--- config.mk ---
export PLATFORM = asap7
export DESIGN_NAME = mov_sprite_scheduler
export DESIGN_NICKNAME = d
export VERILOG_FILES = /design/src/rtl/mov_sprite_scheduler.sv
export SDC_FILE = /design/constraint.sdc
export NUM_CORES = 1
export LEC_CHECK = 0
export BUFFER_PORTS_ARGS = -buffer_cell BUFx4_ASAP7_75t_R
export CORE_UTILIZATION = 63
export CORNER = BC
export CTS_BUF_LIST = BUFx4_ASAP7_75t_R
export DETAILED_ROUTE_END_ITERATION = 10
export GPL_TIMING_DRIVEN = 0
export PLACE_DENSITY = 0.82
export SETUP_SLACK_MARGIN = 50.0
export SLEW_MARGIN = 15
export SYNTH_ARGS = -nofsm -noshare
export SYNTH_HDL_FRONTEND = slang
export SYNTH_SLANG_ARGS = --single-unit
export TNS_END_PERCENT = 50
--- constraint.sdc ---
# times in ps, capacitances in fF
create_clock -name clock -period 500 [get_ports clock]
set_input_delay 25 -clock clock [delete_from_list [all_inputs] [get_ports clock]]
set_output_delay 25 -clock clock [all_outputs]
set_load 2 [all_outputs]
--- src/rtl/mov_sprite_scheduler.sv ---
// mov_sprite_scheduler: per-pixel scheduler between the VGA pixel pipeline and
// the moving-sprite memory (16x16 patterns, 2-bit pixels, 64 selectable patterns).
// Holds a NUM_SPR-entry instance table (x, y, select, enable). Each accepted pixel
// request scans the table in index order. Each overlapping instance gets one
// sprite-memory read, and the first non-transparent pixel found is returned.
// Ports:
//   clock, reset           clock; synchronous active-high reset
//   cfg_we/idx/x/y/sel/en  sprite-table write port
//   pix_valid/ready/x/y    pixel request handshake (ready only while idle)
//   mem_x/y/select         registered sprite-memory read address
//   mem_data               memory pixel, valid MEM_LAT clocks after mem_* change
//   out_valid/pixel/hit/idx  one-clock result pulse; values held until next result
module mov_sprite_scheduler #(
    parameter int NUM_SPR = 8,
    parameter int COORD_W = 10,
    parameter int MEM_LAT = 1,
    localparam int IDX_W = $clog2(NUM_SPR)
) (
    input  logic               clock,
    input  logic               reset,
    input  logic               cfg_we,
    input  logic [IDX_W-1:0]   cfg_idx,
    input  logic [COORD_W-1:0] cfg_x,
    input  logic [COORD_W-1:0] cfg_y,
    input  logic [5:0]         cfg_sel,
    input  logic               cfg_en,
    input  logic               pix_valid,
    output logic               pix_ready,
    input  logic [COORD_W-1:0] pix_x,
    input  logic [COORD_W-1:0] pix_y,
    output logic [3:0]         mem_x,
    output logic [3:0]         mem_y,
    output logic [5:0]         mem_select,
    input  logic [1:0]         mem_data,
    output logic               out_valid,
    output logic [1:0]         out_pixel,
    output logic               out_hit,
    output logic [IDX_W-1:0]   out_idx
);

    typedef enum logic [1:0] {IDLE, SCAN, WAIT, DONE} state_t;

    state_t             state_q, state_d;
    logic [IDX_W-1:0]   idx_q, idx_d;
    logic [COORD_W-1:0] px_q, px_d, py_q, py_d;
    logic [1:0]         cnt_q, cnt_d;
    logic [3:0]         mem_x_q, mem_x_d, mem_y_q, mem_y_d;
    logic [5:0]         mem_sel_q, mem_sel_d;
    logic [1:0]         out_pixel_q, out_pixel_d;
    logic               out_hit_q, out_hit_d;
    logic [IDX_W-1:0]   out_idx_q, out_idx_d;

    logic               en_q  [NUM_SPR];
    logic               en_d  [NUM_SPR];
    logic [COORD_W-1:0] x_q   [NUM_SPR];
    logic [COORD_W-1:0] x_d   [NUM_SPR];
    logic [COORD_W-1:0] y_q   [NUM_SPR];
    logic [COORD_W-1:0] y_d   [NUM_SPR];
    logic [5:0]         sel_q [NUM_SPR];
    logic [5:0]         sel_d [NUM_SPR];

    logic [COORD_W-1:0] dx, dy;
    logic               hit, last;

    // Offsets are only meaningful once px>=sx / py>=sy; the upper-bits check
    // keeps instances at the screen edge clipped instead of wrapping.
    assign dx   = px_q - x_q[idx_q];
    assign dy   = py_q - y_q[idx_q];
    assign hit  = en_q[idx_q]
                  && (px_q >= x_q[idx_q]) && (dx[COORD_W-1:4] == '0)
                  && (py_q >= y_q[idx_q]) && (dy[COORD_W-1:4] == '0);
    assign last = (idx_q == IDX_W'(NUM_SPR - 1));

    always_comb begin
        state_d     = state_q;
        idx_d       = idx_q;
        px_d        = px_q;
        py_d        = py_q;
        cnt_d       = cnt_q;
        mem_x_d     = mem_x_q;
        mem_y_d     = mem_y_q;
        mem_sel_d   = mem_sel_q;
        out_pixel_d = out_pixel_q;
        out_hit_d   = out_hit_q;
        out_idx_d   = out_idx_q;
        en_d        = en_q;
        x_d         = x_q;
        y_d         = y_q;
        sel_d       = sel_q;

        if (cfg_we) begin
            en_d[cfg_idx]  = cfg_en;
            x_d[cfg_idx]   = cfg_x;
            y_d[cfg_idx]   = cfg_y;
            sel_d[cfg_idx] = cfg_sel;
        end

        unique case (state_q)
            IDLE: begin
                if (pix_valid) begin
                    px_d    = pix_x;
                    py_d    = pix_y;
                    idx_d   = '0;
                    state_d = SCAN;
                end
            end
            SCAN: begin
                if (hit) begin
                    mem_x_d   = dx[3:0];
                    mem_y_d   = dy[3:0];
                    mem_sel_d = sel_q[idx_q];
                    cnt_d     = 2'(MEM_LAT);
                    state_d   = WAIT;
                end else if (last) begin
                    out_pixel_d = '0;
                    out_hit_d   = 1'b0;
                    out_idx_d   = '0;
                    state_d     = DONE;
                end else begin
                    idx_d = idx_q + 1'b1;
                end
            end
            WAIT: begin
                // mem_data is sampled on the edge that ends the last wait clock.
                if (cnt_q != 2'd1) begin
                    cnt_d = cnt_q - 2'd1;
                end else if (mem_data != 2'd0) begin
                    out_pixel_d = mem_data;
                    out_hit_d   = 1'b1;
                    out_idx_d   = idx_q;
                    state_d     = DONE;
                end else if (last) begin
                    out_pixel_d = '0;
                    out_hit_d   = 1'b0;
                    out_idx_d   = '0;
                    state_d     = DONE;
                end else begin
                    idx_d   = idx_q + 1'b1;
                    state_d = SCAN;
                end
            end
            DONE: state_d = IDLE;
            default: state_d = IDLE;
        endcase
    end

    always_ff @(posedge clock) begin
        if (reset) begin
            state_q     <= IDLE;
            idx_q       <= '0;
            px_q        <= '0;
            py_q        <= '0;
            cnt_q       <= '0;
            mem_x_q     <= '0;
            mem_y_q     <= '0;
            mem_sel_q   <= '0;
            out_pixel_q <= '0;
            out_hit_q   <= 1'b0;
            out_idx_q   <= '0;
            for (int i = 0; i < NUM_SPR; i++) en_q[i] <= 1'b0;
        end else begin
            state_q     <= state_d;
            idx_q       <= idx_d;
            px_q        <= px_d;
            py_q        <= py_d;
            cnt_q       <= cnt_d;
            mem_x_q     <= mem_x_d;
            mem_y_q     <= mem_y_d;
            mem_sel_q   <= mem_sel_d;
            out_pixel_q <= out_pixel_d;
            out_hit_q   <= out_hit_d;
            out_idx_q   <= out_idx_d;
            en_q        <= en_d;
            x_q         <= x_d;
            y_q         <= y_d;
            sel_q       <= sel_d;
        end
    end

    assign pix_ready  = (state_q == IDLE);
    assign out_valid  = (state_q == DONE);
    assign mem_x      = mem_x_q;
    assign mem_y      = mem_y_q;
    assign mem_select = mem_sel_q;
    assign out_pixel  = out_pixel_q;
    assign out_hit    = out_hit_q;
    assign out_idx    = out_idx_q;

endmodule

==> impl_results.md, run 1 <==
- IO Count: approximately 80
- Htree depth: 2
- Post-Syn Instances: approximately 1600
- Logic pwr share: 0.318
- CP Capture Type: register
- ANT nets after route: 0
- Chip height: 19.6 um
- Post-synthesis register bit count: 263
- Mean routed wirelength per cell: 2.45 um
- N_diodes: 0
- R2R Setup Slk: around 36 ps
- CTS Buffer Depth: 3
- Fin nets: 1888
- CP delay by family, top: simple AND/OR/NAND/NOR gates
- CTS tree: done
- Crit Path Category: register to register
- Share of cells above drive strength 1: 0.375
- Crit-path cells: BUFx6f -> BUFx12f -> AND2x4 -> AO21x1 -> OAI22x1 -> OA21x2 -> INVx2 -> FAx1 -> OR3x1 -> AOI21x1 -> OR4x1 -> AND4x1 -> OR5x1 -> OR5x1 -> OR4x1 -> OR2x2 -> BUFx6f -> BUFx12f -> NAND2x1 -> OA211x2
- Worst vdd ir: between 3 and 4 mV
- Yosys warns: 1
- Routed WL: slightly below 5 mm
- Die W: slightly below 20 um
- Sw frac: 0.297
- CP Launch Type: register
- Fin crit period: about 460 ps
- Initial Util: 0.642
- PwrDens: about 12000 nW/um^2
- Area delta synth->final: 17.1%
- CP bufs+invs: 5
- Final setup violating endpoints: 0
- Port bufs: between 70 and 80
- Pin count of the biggest net entering global routing: 13
- Crit path required time: ~560 ps
- Int Pwr: 1.87 mW
- First-pass GRT wire length: 7.35 mm
- Drt pass-1 iters: 4
- Top cell type's share of synthesized area: 0.394
- Area of the multi-input gates: 105 um^2
- Max_cap viols: 0
- Net load switching power: 0.790 mW
- Vias per inst: around 7.7
- Number of cell rows: between 60 and 70
- Via count: around 15000
- Fillers: 1526
- Crit path DAT: approximately 530 ps
- Synthesized Nets: around 1600
- Hold WS: around 3.2 ps
- Clock root cell: BUFx4
- Worst path max stage delay: roughly 57 ps
- Final HPWL DP: 3.36 mm
- Total gr overflow: 0
- Final GP Congestion: around 0.60
- Synth top area cells: DFFHQNx1, AO21x1, NOR2x1
- F_max: between 2 and 2.5 GHz
- Detailed-route DRC error count: 0
- RSZ-0062 raised after global routing: yes
- Period Utilization, post-route: 0.929
- Vias in the first global route: ~14000
- Initial drt markers: 378
- Netlist Area Pre-Place: 195 um^2
- Total CTS buffers: 45
- CTS sink cnt: 263
- GR Util All Layers: 0.151
- Final Slew Violations: 0
- Tot Pwr: around 2.7 mW
- Clock Pin Slew Worst Setup and Hold Paths: ~14 ps
- Clock power share: 0.236
- Clock latency at the later pin of the worst-skew pair: around 73 ps
- Post-synthesis sequential area ratio: 0.394
- Mean Syn Cell Area: roughly 0.13 um^2
- Number of hold violations in the final report: 0
- DIE AREA: 383 um^2
- Leakage: ~150 nW
- Critical Path Fanout Max: 7
- Sequential share of power: 0.447
- Slew @ Worst Pin: 66.8 ps
- Outcome: complete, no violations
- Worst slew margin: 0.791
- Hold WC Path Type: primary input to register
- Register area: between 70 and 80 um^2
- Synth unique cells: 38
- Clk_skew: between 6 and 7 ps
- Most area-hungry cell type in the Yosys netlist: DFFHQNx1
- CP max-delay cell: DFFHQNx2
- Core box area: about 300 um^2
==> sequential cells by signal (all words and copies together) (netlist names), 3 cells and up <==
register    flops
en_q            8
idx_q           3
out_idx         3
sel_q          48
y_q            80
mem_select      6
mem_x           4
py_q           10
px_q           10
x_q            80
mem_y           4
==> synth_stat cells <==
library cell,count
AO21x1,290
DFFHQNx1,263
NOR2x1,222
INVx1,120
NAND2x1,119
OA211x2,107
BUFx2,91
AND2x2,70
OR3x1,55
AND3x1,26
OA21x2,21
OR2x2,21
AOI21x1,20
OAI21x1,14
MAJx2,12
XNOR2x2,12
OAI22x1,11
AND4x1,7
AO211x2,7
AO221x1,7
OR4x1,7
XOR2x2,7
NAND3x1,6
OA22x2,6
OR5x1,5
BUFx3,4
BUFx6f,4
AO32x1,3
AO33x2,3
AOI211x1,3
NOR3x1,3
AO31x2,2
BUFx4f,2
FAx1,2
AO222x2,1
INVx2,1
OA221x2,1
OA31x2,1
==> worst paths after layout <==
check / from / to / cells after the start
worst max register to register: idx_q[0] / mem_x[1] / 20
worst min-delay path: cfg_y[7] / y_q[37] / 4
worst min register to register: out_hit / out_hit / 1
worst max-delay path: idx_q[0] / mem_x[1] / 20
==> worst reg2reg max path, stage delays in order, from the launching register on <==
cell      delay (ps)
DFFHQNx2          57
BUFx6f            26
BUFx12f           16
AND2x4            17
AO21x1            17
OAI22x1           18
OA21x2            27
INVx2              6
FAx1              26
OR3x1             20
AOI21x1            9
OR4x1             23
AND4x1            13
OR5x1             29
OR5x1             33
OR4x1             33
OR2x2             24
BUFx6f            17
BUFx12f           16
NAND2x1           10
OA211x2           20
==> cell type report <==
cell class / instances / area share
sequential: 263 / 0.337
tap: 128 / 0.0164
buffer: 101 / 0.0423
clock inverter: 15 / 0.00409
timing repair buffer: 227 / 0.0855
inverter: 121 / 0.0237
multi-input combinational: 1071 / 0.462
clock buffer: 66 / 0.0295
==> power by group through the flow <==
stage	clock network (mW)	registers [mW]	logic [mW]
2_1_floorplan	0	1.20	0.701
3_3_place_gp	0	1.21	0.778
3_5_place_dp	0	1.21	0.787
4_1_cts	0.623	1.19	0.830
5_1_grt	0.653	1.20	0.876
6_report	0.627	1.19	0.846
==> metrics by stage <==
step / TNS, ps / instances / cell area [um^2] / utilization / setup WS, ps
2_1_floorplan: 0 / 1556 / 195 / - / 50.3
3_3_place_gp: -13.3 / 1761 / 206 / 0.680 / -2.41
3_5_place_dp: -11.7 / 1761 / 206 / 0.680 / -1.92
4_1_cts: 0 / 1978 / 227 / 0.748 / 41.9
5_1_grt: 0 / 1992 / 228 / 0.752 / 30.3
6_report: 0 / 1992 / 228 / 0.752 / 35.6
==> kinds of logic after synthesis <==
kind of cell / count (synthesis) / synth area share
simple gates: 541 / 0.248
compound gates: 497 / 0.265
flops: 263 / 0.394
buf+inv: 222 / 0.0673
xor+xnor: 19 / 0.0157
fa+ha+maj: 14 / 0.0102
==> placed cells by master (no fill, tap or decap), types with 3 or more instances in the layout <==
master / synthesis / final
XOR2x2: 7 / 7
OAI22x1: 11 / 11
NOR2x1: 222 / 222
AOI21x1: 20 / 20
MAJx2: 12 / 12
OR3x1: 55 / 52
BUFx2: 91 / 189
DFFHQNx2: 0 / 3
INVx1: 120 / 115
NAND3x1: 6 / 6
AO211x2: 7 / 7
AOI211x1: 3 / 3
OA22x2: 6 / 6
NAND2x1: 119 / 115
AO21x1: 290 / 289
BUFx12f: 0 / 6
OR2x2: 21 / 21
AO221x1: 7 / 6
AND2x2: 70 / 68
AND3x1: 26 / 26
INVx3: 0 / 4
NOR3x1: 3 / 3
BUFx4: 0 / 143
AND4x1: 7 / 7
BUFx3: 4 / 37
OA211x2: 107 / 107
OR4x1: 7 / 7
OAI21x1: 14 / 14
NAND2x2: 0 / 4
OA21x2: 21 / 21
BUFx4f: 2 / 3
XNOR2x2: 12 / 12
BUFx6f: 4 / 16
DFFHQNx1: 263 / 260
AO33x2: 3 / 3
OR5x1: 5 / 5
INVx2: 1 / 16
OR3x2: 0 / 3
==> per-layer routing <==
metal  part of all wire  GRT usage  up-vias  wire length [um]
M6              0.00061          0        0                 3
M7                    0          0        -                 0
M2                 0.34      0.345     8211              1670
M1                    -          -     5835                 -
M4                 0.14     0.0417      159               682
M3                 0.49      0.314     1222              2380
M5                0.032     0.0357        4               154
==> repair_timing <==
item                                   CTS  global route
setup endpoints to repair               26            26
endpoints found under the hold margin  245             7
pin swaps                               27            10
cloned                                   3             0
gates resized for setup                 74             4
setup buffers                           27             7
hold buffers                           106             7
(Power assumes the default switching activity.)
==> inputs of run 2 (changes only) <==
GPL_TIMING_DRIVEN = 1   (was 0)
==> impl_results.md, run 2 (same netlist as run 1, synthesis figures left out) <==
- Outcome: complete, no violations
- Total gr overflow: 0 (unchanged)
- Area after DPL: 201 um^2 (-2.6%)
- Grt peak-use layer: M2
- M3 Usage GRT: 0.251 (-0.0621)
- Number of hold violations in the final report: 0 (unchanged)
- ANT nets after route: 0 (unchanged)
- Fin crit period: 452 ps (-12.5 ps)
- Slew @ Worst Pin: 222 ps (+155 ps)
- Max_cap viols: 0 (unchanged)
- Mean routed wirelength per cell: 2.12 um (-13%)
- CP Launch Type: register
- N_diodes: 0 (unchanged)
- Worst slew margin: 0.306 (-0.486)
- First-pass GRT wire length: 6.43 mm (-12%)
- Int Pwr: 1.87 mW (about the same)
- Vias in the first global route: 13009 (-6.0%)
- Initial drt markers: 384 (+1.6%)
- Min-Delay Startpoint: cfg_y[6]
- Share of cells above drive strength 1: 0.353 (-0.0216)
- Core box area: 303 um^2 (unchanged)
- Area delta synth->final: 14.9%
- Largest regs: x_q x80, y_q x80, sel_q x48
- Detailed-route DRC error count: 0 (unchanged)
- CP Capture Type: register
- Tot Pwr: 2.65 mW (-0.35%)
- Fin nets: 1842 (-2.4%)
- PwrDens: 11900 nW/um^2 (+1.6%)
- CTS tree: done
- Commonest non-fill, non-tap cell in the layout: AO21x1
- Port bufs: 77 (unchanged)
- Vias per inst: 7.50 (-3.1%)
- R2R Path Start: idx_q[0]
- Leakage: 145 nW (-4.3%)
- R2R Setup Slk: 48 ps (+12 ps)
- CTS Buffer Depth: 3 (unchanged)
- Final HPWL DP: 2.56 mm (-24%)
- DIE AREA: 383 um^2 (unchanged)
- IO Count: 78 (unchanged)
- Crit path from: idx_q[0]
- Number of cell rows: 64 (unchanged)
- F_max: 2.21 GHz (+2.8%)
- Most frequent cells in the layout: AO21x1, DFFHQNx1, NOR2x1, BUFx2, BUFx4
- Clock latency at the later pin of the worst-skew pair: 75 ps (+2 ps)
- Clock power share: 0.236 (about the same)
- Crit Path Category: register to register
- Place WS: 13.5 ps (+15.4 ps)
- Final Slew Violations: 0 (unchanged)
- Die W: 19.6 um (unchanged)
- Worst vdd ir: 3.06 mV (+0.76%)
- Grt M2 use: 0.316 (-0.0295)
- Sequential share of power: 0.450 (+0.003)
- Sw frac: 0.294 (-0.00288)
- GR Util All Layers: 0.127 (-0.0242)
- Logic pwr share: 0.314 (-0.004)
- Initial Util: 0.642 (unchanged)
- Net load switching power: 0.780 mW (-1.3%)
- RSZ-0062 raised after global routing: yes
- Period Utilization, post-route: 0.904 (-0.0249)
- Fin Setup TNS: 0 ps (unchanged)
- Chip height: 19.6 um (unchanged)
- Via count: 14570 (-5.6%)
- Drt pass-1 iters: 4 (unchanged)
- Total CTS buffers: 46 (+2.2%)
- Clock Pin Slew Worst Setup and Hold Paths: 13 ps (about the same)
- CTS sink cnt: 263 (unchanged)
- Hold WC Path Type: primary input to register
- Htree depth: 2 (unchanged)
- Design area: 224 um^2 (-1.9%)
- M4 usage: 0.0240 (-0.0176)
- Pin count of the biggest net entering global routing: 59 (+46)
- Clock root cell: BUFx4
- Crit path DAT: 515 ps (-12 ps)
- Final GP Congestion: 0.560 (-6.5%)
- Routed WL: 4.12 mm (-16%)
- Crit path required time: 563 ps (about the same)
- Critical Path Fanout Max: 9 (+2)
- Clk_skew: 6.76 ps (+0.0493 ps)
- Final setup violating endpoints: 0 (unchanged)
- Final worst setup slack: 48.0 ps (+12.5 ps)
-- run 2: changes by cell type in the layout (fill, tap and decap cells not counted), moves of 3 or more --
| cell | delta |
|---|---|
| BUFx3 | -8 |
| BUFx6f | -5 |
| BUFx12f | -3 |
| AND2x2 | -3 |
| OR3x2 | -3 |
| BUFx2 | -30 |
| AND2x4 | +3 |
| OR3x1 | +3 |
| INVx2 | -6 |
-- run 2: area by class of cell --
class                   count  area (um^2)
clock buffers              67         6.84
multi-input cells        1071          106
inverters                 121         5.41
flip-flops and latches    263         76.7
clock inverters            11        0.758
well taps                 128         3.73
fillers                  1485         79.7
repair buffers            281         24.6
-- run 2: metal layers --
metal	wire length, um	vias to the layer above
M6	0	0
M1	-	5739
M3	1930	969
M4	492	131
M5	123	2
M7	0	-
M2	1580	7729
-- run 2: what timing repair did --
item                                   in CTS  in global routing
hold buffers                              141                 17
gates cloned                                3                  0
pin swaps                                   6                 19
endpoints found under the hold margin     245                 46
gates resized for setup                    18                 20
setup endpoints to repair                  25                 25
setup buffers                               9                 10
-- run 2: critical path, cell delays in order, from the launching register on --
cell and delay (ps):
DFFHQNx3 53, BUFx6f 20, BUFx12f 18, AND2x4 13, AO21x1 15, OA22x2 21
AOI21x1 15, INVx1 12, FAx1 25, BUFx3 21, AO31x2 16, AOI21x1 9
OR4x1 24, AND4x1 13, AO211x2 15, OR5x1 32, OR4x1 33, OR2x6 29
BUFx12f 17, NAND2x1 8, OA211x2 21
-- run 2: worst paths after layout --
check,endpoint,cells after the start
setup reg to reg,mem_x[1],20
hold / removal,y_q[56],4
hold reg to reg,out_hit,1
setup / recovery,mem_x[1],20
-- run 2: through the flow --
step / std cells / util / hold WS [ps]
2_1_floorplan: 1556 / - / 28.6
3_3_place_gp: 1684 / 0.662 / 40.9
3_5_place_dp: 1684 / 0.662 / 40.7
4_1_cts: 1915 / 0.727 / 0.0425
5_1_grt: 1942 / 0.737 / 0.408
6_report: 1942 / 0.737 / 2.75
-- run 2: power groups by stage --
stage / clock network (mW) / logic, mW / registers, mW
detailed placement: 0 / 0.771 / 1.21
global route: 0.655 / 0.868 / 1.20
floorplan: 0 / 0.701 / 1.20
CTS: 0.626 / 0.810 / 1.19
finish: 0.626 / 0.834 / 1.19
global placement: 0 / 0.763 / 1.21
